--- src/rtl/spi_sensor_regbank.sv ---
// rtl/spi_sensor_regbank.sv - SPI slave register bank with sensor snapshot load and burst access
module spi_sensor_regbank #(
    parameter int DATA_W   = 11,
    parameter int ADDR_W   = 4,
    parameter int BURST_EN = 1
) (
    input  logic                              spi_clk,
    input  logic                              rst,
    input  logic                              csb,
    input  logic                              mosi,
    output logic                              miso,
    input  logic                              ldb,
    input  logic [(2**ADDR_W)*DATA_W-1:0]     sensor_data,
    output logic                              frame_done,
    output logic                              wr_collision
);
    localparam int NUM_CH  = 2**ADDR_W;
    localparam int FRAME_W = 1 + ADDR_W + DATA_W;
    localparam int CNT_W   = $clog2(FRAME_W + 1);
    localparam logic [CNT_W-1:0] HDR_LAST  = CNT_W'(ADDR_W);
    localparam logic [CNT_W-1:0] DATA_LAST = CNT_W'(FRAME_W - 1);
    localparam logic [CNT_W-1:0] CONT_LAST = CNT_W'(DATA_W - 1);

    typedef enum logic [1:0] {HDR, DATA, CONT} state_t;

    state_t              state_q, state_d;
    logic [CNT_W-1:0]    cnt_q, cnt_d;
    logic                rw_q, rw_d;
    logic [ADDR_W-1:0]   addr_q, addr_d;
    logic [ADDR_W-1:0]   hdr_addr, next_addr;
    logic [DATA_W-2:0]   shift_q, shift_d;
    logic [DATA_W-1:0]   rdata_q, rdata_d;
    logic [DATA_W-1:0]   wdata;
    logic                miso_q, miso_d;
    logic                done_q, done_d;
    logic                coll_q, coll_d;
    logic                ldb_q;
    logic                load, wr_en, word_end;
    logic [DATA_W-1:0]   regs_q [NUM_CH];
    logic [DATA_W-1:0]   regs_d [NUM_CH];

    assign hdr_addr  = {addr_q[ADDR_W-2:0], mosi};
    assign next_addr = addr_q + ADDR_W'(1);
    assign wdata     = {shift_q, mosi};
    assign load      = ldb_q & ~ldb;

    always_comb begin
        state_d  = state_q;
        cnt_d    = cnt_q;
        rw_d     = rw_q;
        addr_d   = addr_q;
        shift_d  = shift_q;
        rdata_d  = rdata_q;
        miso_d   = miso_q;
        done_d   = 1'b0;
        coll_d   = coll_q;
        wr_en    = 1'b0;
        word_end = 1'b0;
        regs_d   = regs_q;

        if (csb) begin
            cnt_d   = '0;
            state_d = HDR;
            miso_d  = 1'b0;
            rdata_d = '0;
        end else begin
            cnt_d   = cnt_q + CNT_W'(1);
            miso_d  = rdata_q[DATA_W-1];
            rdata_d = {rdata_q[DATA_W-2:0], 1'b0};
            unique case (state_q)
                HDR: begin
                    if (cnt_q == '0) rw_d = mosi;
                    else             addr_d = hdr_addr;
                    if (cnt_q == HDR_LAST) begin
                        state_d = DATA;
                        if (rw_q) begin
                            miso_d  = regs_q[hdr_addr][DATA_W-1];
                            rdata_d = {regs_q[hdr_addr][DATA_W-2:0], 1'b0};
                        end
                    end
                end
                DATA, CONT: begin
                    shift_d  = {shift_q[DATA_W-3:0], mosi};
                    word_end = (state_q == DATA) ? (cnt_q == DATA_LAST) : (cnt_q == CONT_LAST);
                    if (word_end) begin
                        done_d = 1'b1;
                        cnt_d  = '0;
                        wr_en  = ~rw_q;
                        // Burst: the next word is fetched on the same edge so its MSB is ready for bit 0
                        if (BURST_EN != 0) begin
                            state_d = CONT;
                            addr_d  = next_addr;
                            if (rw_q) begin
                                miso_d  = regs_q[next_addr][DATA_W-1];
                                rdata_d = {regs_q[next_addr][DATA_W-2:0], 1'b0};
                            end
                        end else begin
                            state_d = HDR;
                        end
                    end
                end
                default: state_d = HDR;
            endcase
        end

        if (load) begin
            for (int k = 0; k < NUM_CH; k++) regs_d[k] = sensor_data[k*DATA_W +: DATA_W];
            if (wr_en) coll_d = 1'b1;
        end else if (wr_en) begin
            regs_d[addr_q] = wdata;
        end
    end

    always_ff @(posedge spi_clk) begin
        if (rst) begin
            state_q <= HDR;
            cnt_q   <= '0;
            rw_q    <= 1'b0;
            addr_q  <= '0;
            shift_q <= '0;
            rdata_q <= '0;
            miso_q  <= 1'b0;
            done_q  <= 1'b0;
            coll_q  <= 1'b0;
            ldb_q   <= 1'b1;
            for (int k = 0; k < NUM_CH; k++) regs_q[k] <= '0;
        end else begin
            state_q <= state_d;
            cnt_q   <= cnt_d;
            rw_q    <= rw_d;
            addr_q  <= addr_d;
            shift_q <= shift_d;
            rdata_q <= rdata_d;
            miso_q  <= miso_d;
            done_q  <= done_d;
            coll_q  <= coll_d;
            ldb_q   <= ldb;
            regs_q  <= regs_d;
        end
    end

    assign miso         = miso_q;
    assign frame_done   = done_q;
    assign wr_collision = coll_q;
endmodule
--- config.mk ---
export PLATFORM = ihp-sg13g2
export DESIGN_NAME = spi_sensor_regbank
export DESIGN_NICKNAME = d
export VERILOG_FILES = /design/src/rtl/spi_sensor_regbank.sv
export SDC_FILE = /design/constraint.sdc
export NUM_CORES = 1
export LEC_CHECK = 0
export BUFFER_PORTS_ARGS = -buffer_cell sg13g2_buf_2
export CORE_UTILIZATION = 44
export CTS_BUF_LIST = sg13g2_buf_16
export DETAILED_ROUTE_END_ITERATION = 12
export GPL_ROUTABILITY_DRIVEN = 0
export PLACE_DENSITY = 0.63
export RECOVER_POWER = 100
export SLEW_MARGIN = 20
export SYNTH_ARGS = -nofsm -noshare
export SYNTH_HDL_FRONTEND = slang
export SYNTH_SLANG_ARGS = --single-unit
--- constraint.sdc ---
create_clock -name spi_clk -period 1.7 [get_ports spi_clk]
set_input_delay 0 -clock spi_clk [delete_from_list [all_inputs] [get_ports spi_clk]]
set_output_delay 0 -clock spi_clk [all_outputs]
set_load 0.02 [all_outputs]
Word level (Yosys, flattened, before mapping)
Index checks and enable logic that the tools add are counted.

Latch bits: 0. Register bits after elaboration: 213. Memory bits (writable): 0. Input port bits: 181. Memories kept: 0. Word-level logic and storage cells: 95. Memory bits (read-only): 0. Output and inout bits: 3.

Div/mod/pow operators: 0. Reduce and logical (&&, ||, !) cells: 13. Bitwise operators: 8. Mux-type cells: 34. Eq/ne operators: 8. Magnitude comparators: 4. Shift-type cells: 0. Multiply operators: 0. Add/subtract/negate cells: 2.

Operators by type and width (count): $mux W176 (2); $bwmux W176 (1); $mux W11 (9); $bmux W11 S4 (2); $demux W11 S4 (1); $pmux W11 S2 (1); $ge A5 B5 Y1 const B (3); $not A4 Y5 (3); $eq A5 B4 Y1 const B (2); $mux W5 (2); $mux W1 (9); $mux W4 (2); $pmux W4 S2 (1); $ne A2 B2 Y1 const B (3); $reduce_and A2 Y1 (3); $add A5 B1 Y5 const B (1); $eq A5 B3 Y1 const B (1); $logic_not A5 Y1 (1); $lt A5 B1 Y1 const B (1); $add A4 B1 Y4 const B (1); $mux W2 (2); $not A1 Y1 (4); $pmux W2 S2 (1); $reduce_and A4 Y1 (1); 10 further kinds (12).

Longest topological paths before layout
Gate-level depths: netlist of run 1.

Word-level depth: 8. Mapped depth: 11. Depth with buffers taken out: 6.

Worst setup path before layout of run 1
No wires, ideal clock.

Kind: register to register. Start point: reg addr_q[0]. End point: reg rdata_q[3]. Path buffers: 4. Arrival time: 1.282 ns. Setup time: 0.125 ns. Data required time: 1.575 ns. Stages on the path, launching flop included: 9. Path slack: 0.292 ns. Clock period less this slack: 1.408 ns. Path through: dfrbpq_1 buf_4 buf_4 buf_4 buf_2 mux4_1 mux2_1 a22oi_1 nand3_1.

Longest elaborated chain between the ends: 8. Elaborated cells between the ends (all ways): 14. Classes of those cells: add/sub: 1; mux: 11; bitwise: 2.

RTL lines: from (decl) (line 29) `logic [ADDR_W-1:0] addr_q, addr_d;`; from (signal assigned) (line 131) `addr_q <= addr_d;`; $add A4 B1 Y4 (line 43) `assign next_addr = addr_q + ADDR_W'(1);`; $not A4 Y5 (implied by the code) (line 95) `rdata_d = {regs_q[next_addr][DATA_W-2:0], 1'b0};`; $bmux W11 S4 (line 95); $mux W11 (implied by the code) (2 in series) (line 95); $mux W11 (line 93) `if (rw_q) begin`; $mux W11 (line 85) `if (word_end) begin`; $pmux W11 S2 * (line 70) `unique case (state_q)`; to (signal assigned) (line 133) `rdata_q <= rdata_d;`; to (decl) (line 32) `logic [DATA_W-1:0] rdata_q, rdata_d;`.

Every way passes the cells marked *; elsewhere a longest branch is shown, timed or not. The select of a mux whose other input is x is not followed. A chain may end at the register's enable or synchronous reset.

Worst setup path after layout of run 1
Start point: reg addr_q[0]. End point: reg rdata_q[4].

Same word-level chain as after synthesis.

==> qor.yml, run 1 <==
outcome:
  outcome: "finished, final reports clean"
routing:
  avgRoutedWirePerCell_um: 34.91
  wl_metal4_um: 4552
  wirelength_um: 78370
  drt-metal2-wl_um: 40770
  vias: 14000
  route.metal3.wl_um: 32960
  viasPerCell: 6.237
  postRouteAntennaNets: 0
  route.detailed.drc: 0
  dr.pass1.iters: 5
  drt-initial-drc-count: 972
timing:
  fin_crit_sh_pct: 97.61
  hold-worst-slack_ns: 0.01835
  tightest_slew_ns: 0.4088
  drv_fanout: 0
  slew_headroom_pct: 83.70
  max_freq_mhz: 602.6
  finClkSkew_ns: 0.01337
  drv_slew: 0
  setup_viol: 0
  min_period_ns: 1.659
  hold_viol: 0
logic_synthesis:
  ys_types: 36
  synth-seq-cells: 212
  synth_cells: 1556
  syn_area_per_cell_um2: 17.37
  netlist_area_um2: 27030
  synth.top_cell.area_share_pct: 38.43
  synth_top_cell_by_area: "dfrbpq_1"
  synth_flop_cell: "dfrbpq_1"
  yosys_warnings: 1
  ys_seq_area_share_pct: 38.43
  synthTopCellsByArea: "dfrbpq_1 (38%), mux2_1 (14%), mux4_1 (11%)"
global_routing:
  grt_overflow: 0
  grt_first_pass_wirelength_um: 112500
  grtUsageTotal_pct: 12.54
  grt_max_degree: 9
  grt_pass1_vias: 14150
  grt_antenna_before_repair: 0
critical_path:
  required_ns: 1.80
  cp.arrival_ns: 1.76
  worstSetupPathType: "register to register"
  r2r-end: "rdata_q[4]$_SDFF_PP0_"
  worst-path-max-fanout: 8
  worst_r2r_path_depth: 7
  reg2reg_from: "addr_q[0]$_SDFFE_PP0P_"
  end_kind: "register"
  start_kind: "register"
  reg2reg_slack_ns: 0.04
clock_network:
  tritoncts: "done"
  cts.htree.levels: 2
  clkTransAtPathRegs_ns: 0.03
  clock_latency_ns: 0.26
  cts_buffer_depth: 3
  cts.sinks: 212
  clockRootBuffer: "buf_16"
  cts_buffers: 32
finish:
  fill_cells: 3158
  final_cell_mix: "nor2_1 (375), buf_2 (219), tiehi (212)"
  final_nets: 2426
  syn_to_final_growth_pct: 30.12
  drive_above_1_share_pct: 16.97
  antennaDiodeCount: 0
  fin_cells: 2245
  layout_commonest_cell: "nor2_1"
floorplanning:
  core_um2: 60740
  start_util_pct: 44.50
  io_pins: 184
  fp-row-count: 65
  die_h_um: 282.8
  dieArea_um2: 80000
  tap_cells: 0
  die_x_um: 282.8
placed_design:
  placed_cells: 2024
  hpwl_um: 61360
  numPortBuffers: 183
min_path:
  min_from: "sensor_data[14]"
  hold_path_end: "regs_q[157]$_SDFFE_PP0P_"
  whs_path_depth: 3
  timing.hold.worst.class: "input port to register"
power_and_ir_drop:
  p_leak_uw: 1.852
  powerDensity_nw_per_um2: 386.6
  vdd_drop_max_mv: 6.065
flow_run:
  max_cap_viol_count: 0
-- cells in the mapped netlist, types with 20 or more instances --
cell type	n
buf_4	24
dfrbpq_1	212
a21oi_1	43
mux4_1	77
nand2b_1	20
mux2_1	208
nand2_1	49
nor3_2	72
buf_2	39
nor3_1	119
nor2_1	376
and2_1	25
o21ai_1	36
nand3_1	20
buf_1	113
-- layer usage --
metal   track usage [%]  up-vias  share of wire, %
Metal5                0        -              0.11
Metal4            1.010       12               5.8
Metal3            18.94      515                42
Metal2            31.60     6624                52
Metal1                -     6851                 -
-- worst max-delay path: stages, from the launching register on --
cell,delay [ns]
dfrbpq_1,0.24
buf_4,0.18
buf_1,0.21
buf_8,0.16
mux4_1,0.29
mux2_1,0.15
a22oi_1,0.10
nand3_1,0.18
-- final cells by class --
| cell class | count | area (um2) | area share [%] |
|---|---|---|---|
| tie | 212 | 1539 | 4.375 |
| clock inverter | 1 | 10.89 | 0.03096 |
| clock buffer | 33 | 1497 | 4.257 |
| timing repair buffer | 633 | 7042 | 20.02 |
| inverter | 11 | 59.88 | 0.1703 |
| multi-input combinational | 1143 | 14630 | 41.60 |
| sequential | 212 | 10390 | 29.54 |
-- power breakdown --
group | switching (uW) | internal [uW]
logic | 794 | 1010
registers | 249 | 7110
clock network | 1600 | 2830
-- repair_timing --
action | CTS | global route
hold endpoints to repair | 176 | 0
cloned | 0 | 0
endpoints found under the setup margin | 31 | 102
setup buffers | 6 | 4
pin swaps | 5 | 5
resized for setup | 0 | 10
hold buffers | 177 | 0
-- metrics by stage --
step	worst slack [ns]	instance area, um2	TNS [ns]	total power, uW	utilization (%)
final	0.04066	35170	0	13600	57.90
after global routing	-0.001259	35170	-0.001259	13930	57.90
after CTS	0.001443	35110	0	13550	57.81
after detailed placement	-0.2498	30660	-3.485	8923	50.48
after global placement	-0.2271	30660	-2.765	8896	50.48
after floorplan	0.2923	28560	0	8321	-
-- registers in the layout (all words and copies together) (netlist names) --
register / count
regs_q: 176
rdata_q: 10
shift_q: 10
cnt_q: 5
addr_q: 4
state_q: 2
frame_done: 1
ldb_q: 1
miso: 1
rw_q: 1
wr_collision: 1
-- cell families (layout without fill, tap and decap cells) --
family,count (synthesis),in the layout,share of synthesized area [%]
mux,285,285,24.82
buf+inv,200,678,7.391
other cells,1,212,0.02685
flops,212,212,38.43
xor+xnor,7,7,0.3759
simple gates,740,740,24.84
compound gates,111,111,4.120
-- worst max-delay path by stage --
stage                       startpoint                  endpoint  slack, ns  cells past startpoint
5_1_grt        state_q[1]$_SDFFE_PP0P_   regs_q[58]$_SDFFE_PP0P_     -0.001                      9
4_1_cts        state_q[1]$_SDFFE_PP0P_  regs_q[111]$_SDFFE_PP0P_      0.001                      8
2_1_floorplan   addr_q[0]$_SDFFE_PP0P_     rdata_q[3]$_SDFF_PP0_       0.29                      8
3_3_place_gp   state_q[0]$_SDFFE_PP0P_   regs_q[36]$_SDFFE_PP0P_      -0.23                      8
6_report        addr_q[0]$_SDFFE_PP0P_     rdata_q[4]$_SDFF_PP0_       0.04                      7
3_5_place_dp   state_q[1]$_SDFFE_PP0P_   regs_q[38]$_SDFFE_PP0P_      -0.25                      8
Note: power is estimated with default switching activity, not from simulation.
==> inputs of run 2 (changes only) <==
==> constraint.sdc (replaced) <==
create_clock -name spi_clk -period 1.85 [get_ports spi_clk]
set_input_delay 0 -clock spi_clk [delete_from_list [all_inputs] [get_ports spi_clk]]
set_output_delay 0 -clock spi_clk [all_outputs]
set_load 0.02 [all_outputs]
==> run 2 against run 1 <==
Sequential power down 8.2%; die area unchanged; register-to-register slack better by 0.05 ns; sequential share of layout area up 0.88 points; critical path depth up 2; clock power down 9.0%; clock skew down 0.0056 ns; non-clock buffer count down 22; critical endpoint is now regs_q[85]$_SDFFE_PP0P_.
==> qor.yml, run 2 (same netlist as run 1, synthesis figures left out) <==
global_routing:
  grt_max_degree: 9
  grt_pass1_vias: 13900
  grt_first_pass_wirelength_um: 111200
  grt_overflow: 0
  grt_antenna_before_repair: 0
  grtUsageTotal_pct: 12.39
outcome:
  outcome: "finished, final reports clean"
finish:
  multi_input_area_um2: 14170
  fill_cells: 3249
  layout_commonest_cell: "nor2_1"
  antennaDiodeCount: 0
  drive_above_1_share_pct: 12.46
  syn_to_final_growth_pct: 26.29
  register_area_um2: 10390
  top_register: "regs_q"
  biggestRegsByFlops: "regs_q x176, rdata_q x10, shift_q x10"
  largest_reg_flops: 176
  final_cell_mix: "nor2_1 (376), buf_1 (224), dfrbpq_1 (212), tiehi (212), mux2_1 (208)"
  final_nets: 2404
min_path:
  min_from: "sensor_data[3]"
  timing.hold.worst.class: "input port to register"
timing:
  finalSetupTns_ns: 0
  rsz0062_at_grt: "no"
  tightest_slew_ns: 0.4389
  max_freq_mhz: 568.3
  slew_headroom_pct: 82.50
  drv_slew: 0
  fin_crit_sh_pct: 95.11
  setup_viol: 0
  finClkSkew_ns: 0.007801
  drv_fanout: 0
  min_period_ns: 1.760
  hold_viol: 0
  finalWorstSetupSlack_ns: 0.09042
critical_path:
  end_kind: "register"
  required_ns: 1.96
  cp.arrival_ns: 1.87
  worstSetupStartpoint: "state_q[0]$_SDFFE_PP0P_"
  worstSetupPathType: "register to register"
  worst-path-max-fanout: 8
  start_kind: "register"
  reg2reg_from: "state_q[0]$_SDFFE_PP0P_"
floorplanning:
  die_x_um: 282.8
  tap_cells: 0
  core_um2: 60740
  start_util_pct: 44.50
  io_pins: 184
  dieArea_um2: 80000
  die_h_um: 282.8
  fp-row-count: 65
routing:
  wirelength_um: 77390
  drt-initial-drc-count: 957
  viasPerCell: 6.227
  dr.pass1.iters: 5
  route.detailed.drc: 0
  vias: 13840
  postRouteAntennaNets: 0
  avgRoutedWirePerCell_um: 34.81
flow_run:
  max_cap_viol_count: 0
power_and_ir_drop:
  vdd_drop_max_mv: 5.227
  powerDensity_nw_per_um2: 362.7
  power_uw: 12380
  p_leak_uw: 1.893
clock_network:
  cts_buffers: 32
  clockRootBuffer: "buf_16"
  cts_buffer_depth: 3
  clock_latency_ns: 0.25
  cts.htree.levels: 2
  clkTransAtPathRegs_ns: 0.03
  tritoncts: "done"
  cts.sinks: 212
placed_design:
  dp_slack_ns: -0.05217
  numPortBuffers: 183
  hpwl_um: 61220
## run 2: final timing paths
check	to	cells past startpoint	slack, ns
min reg2reg	wr_collision$_SDFFE_PP0P_	2	0.28
max reg2reg	regs_q[85]$_SDFFE_PP0P_	9	0.09
min	regs_q[168]$_SDFFE_PP0P_	3	0.03
max	regs_q[85]$_SDFFE_PP0P_	9	0.09
## run 2: metrics by stage
stage	util [%]	hold WS, ns	cell area, um2	std cells
floorplan	-	0.1088	28560	1767
global placement	49.84	0.1901	30270	2010
detailed placement	49.84	0.1911	30270	2010
CTS	56.95	0.003003	34590	2218
global route	56.20	0.01206	34130	2223
finish	56.20	0.02820	34130	2223
## run 2: area by class of cell
| cell class | count | area share, % |
|---|---|---|
| clock buffers | 33 | 4.385 |
| inverters | 11 | 0.1754 |
| repair buffers | 611 | 18.96 |
| clock inverters | 1 | 0.03189 |
| flip-flops and latches | 212 | 30.43 |
| multi-input cells | 1143 | 41.52 |
| tie cells | 212 | 4.508 |
## run 2: layer usage
metal | vias up | wire (um) | GRT usage, %
Metal1 | 6800 | - | -
Metal2 | 6481 | 39120 | 31.05
Metal3 | 543 | 33020 | 19.07
Metal4 | 19 | 5042 | 0.7303
Metal5 | - | 207 | 0.01287
## run 2: repair_timing
action | CTS | global route
hold endpoints to repair | 170 | 0
resized for setup | 0 | 2
pin swaps | 2 | 3
setup endpoints to repair | 9 | 26
hold buffers | 170 | 0
setup buffers | 4 | 5
## run 2: worst max-delay path, stage by stage (launching register included)
cell and delay, ns:
dfrbpq_1 0.22, xnor2_1 0.15, nor2_1 0.17, buf_1 0.21, nand4_1 0.13, buf_1 0.16, buf_1 0.23, mux2_1 0.18
nor2_1 0.04, nor3_1 0.11
## run 2: report_power, final
group | internal (uW) | total [uW] | switching [uW]
clock | 2600 | 4030 | 1420
sequential | 6540 | 6760 | 225
combinational | 892 | 1590 | 699
==> inputs of run 3 (changes only) <==
--- a/config.mk
+++ b/config.mk
@@ -10,6 +10,7 @@
 export CTS_BUF_LIST = sg13g2_buf_16
 export DETAILED_ROUTE_END_ITERATION = 12
 export GPL_ROUTABILITY_DRIVEN = 0
+export GPL_TIMING_DRIVEN = 0
 export PLACE_DENSITY = 0.63
 export RECOVER_POWER = 100
 export SLEW_MARGIN = 20
==> run 3 against run 2 <==
Maximum frequency shrank 3.5%; cell count grew 3.9%; total power grew 1.8%; sequential power is essentially flat; clock power grew 1%; sequential share of layout area shrank 1.6 points; utilization grew 3.1 points; largest cell class unchanged; largest power group unchanged.
==> qor.yml, run 3 (same netlist as run 1, synthesis figures left out) <==
critical_path:
  worstSetupStartpoint: "addr_q[1]$_SDFFE_PP0P_"
  cp_common_cell: "buf_2"
  cp_cell_sequence: "buf_4, buf_2, buf_8, buf_4, buf_2, buf_4, buf_2, buf_2, mux4_1, mux2_1, a22oi_1, nand3_1"
  worstSetupPathType: "register to register"
  cp.arrival_ns: 1.95
  worst-path-max-fanout: 8
  reg2reg_slack_ns: 0.03
  slowest_stage: "dfrbpq_1"
  worst_r2r_path_depth: 12
  cpPeakStageDelay_ns: 0.17
  required_ns: 1.98
  reg2reg_from: "addr_q[1]$_SDFFE_PP0P_"
  end_kind: "register"
  start_kind: "register"
  r2r-end: "rdata_q[4]$_SDFF_PP0_"
routing:
  route.metal3.wl_um: 39460
  avgRoutedWirePerCell_um: 39.57
  drt-metal2-wl_um: 42320
  wirelength_um: 91410
  wl_metal4_um: 9139
  dr.pass1.iters: 6
  postRouteAntennaNets: 0
  vias: 15080
  drt-initial-drc-count: 1313
  viasPerCell: 6.529
  route.detailed.drc: 0
min_path:
  min_from: "csb"
  hold_path_end: "rw_q$_SDFFE_PP0P_"
  whs_path_depth: 5
  timing.hold.worst.class: "input port to register"
finish:
  biggestRegsByFlops: "regs_q x176, rdata_q x10, shift_q x10"
  final_nets: 2491
  final_cell_area_um2: 36010
  antennaDiodeCount: 0
  final_cell_mix: "nor2_1 (376), buf_2 (236), tiehi (212)"
  largest_reg_flops: 176
  syn_to_final_growth_pct: 33.22
  top_register: "regs_q"
  drive_above_1_share_pct: 17.79
  fin_cells: 2310
  layout_commonest_cell: "nor2_1"
global_routing:
  grt_first_pass_wirelength_um: 127300
  grt_antenna_before_repair: 0
  grt_pass1_vias: 14830
  grt_overflow: 0
  grtUsageTotal_pct: 14.61
  grt_max_degree: 11
power_and_ir_drop:
  vdd_drop_max_mv: 31.28
  p_leak_uw: 1.820
  powerDensity_nw_per_um2: 350.0
  power_uw: 12600
clock_network:
  tritoncts: "done"
  clockRootBuffer: "buf_16"
  clkTransAtPathRegs_ns: 0.03
  cts_buffers: 32
  cts.sinks: 212
  clock_latency_ns: 0.26
  cts.htree.levels: 2
  cts_buffer_depth: 3
floorplanning:
  io_pins: 184
  fp-row-count: 65
  die_h_um: 282.8
  start_util_pct: 44.50
  die_x_um: 282.8
  core_um2: 60740
  tap_cells: 0
  dieArea_um2: 80000
outcome:
  outcome: "finished, final reports clean"
placed_design:
  hpwl_um: 73280
  placed_cells: 2082
  dpl_cell_area_um2: 31170
  numPortBuffers: 180
timing:
  finalSetupTns_ns: 0
  max_freq_mhz: 548.6
  slew_headroom_pct: 80.07
  hold_viol: 0
  tightest_slew_ns: 0.4998
  min_period_ns: 1.823
  setup_viol: 0
  finClkSkew_ns: 0.008547
  drv_fanout: 0
  drv_slew: 0
  fin_crit_sh_pct: 98.53
  hold-worst-slack_ns: 0.1432
flow_run:
  max_cap_viol_count: 0
run 3: report_power, final:
group	switching, uW	internal [uW]
logic	809	940
clock network	1480	2600
registers	233	6540
run 3: final cells by class:
class,instances,area [um2]
Buffer,188,2003
Clock buffer,33,1497
Clock inverter,1,10.89
Fill cell,3113,24730
Inverter,11,59.88
Multi-Input combinational cell,1143,14370
Sequential cell,212,10390
Tie cell,212,1539
Timing Repair Buffer,510,6136
run 3: worst max path at each step:
stage,to,slack (ns),cells past startpoint
after floorplan,rdata_q[3]$_SDFF_PP0_,0.44,8
final,rdata_q[4]$_SDFF_PP0_,0.03,12
after CTS,regs_q[89]$_SDFFE_PP0P_,0.0009,13
after detailed placement,rdata_q[1]$_SDFF_PP0_,-0.77,12
after global routing,regs_q[119]$_SDFFE_PP0P_,-0.004,14
after global placement,regs_q[60]$_SDFFE_PP0P_,0.08,10
run 3: through the flow:
step                worst slack (ns)  util [%]
global route               -0.003710     59.28
CTS                        0.0008871     59.23
finish                       0.02711     59.28
global placement             0.07594     49.71
floorplan                     0.4423         -
detailed placement           -0.7697     51.32
run 3: metal layers:
metal / global-route usage (%) / part of all wire, % / vias up
Metal4: 2.116 / 10 / 43
Metal5: 0.1716 / 0.53 / -
Metal1: - / - / 7001
Metal3: 22.49 / 43 / 889
Metal2: 35.16 / 46 / 7148
run 3: worst max-delay path: cells and delay by family, from the launching register on:
family	cells	cell delay, ns
mux	2	0.30
flops	1	0.17
compound gates	1	0.11
simple gates	1	0.10
buf+inv	8	1.00
run 3: timing repair:
item / in CTS / in global routing
resized for setup: 96 / 56
setup endpoints to repair: 178 / 159
gates cloned: 0 / 0
pin swaps: 12 / 16
setup buffers: 11 / 6
hold endpoints to repair: 177 / 0
hold buffers: 177 / 0
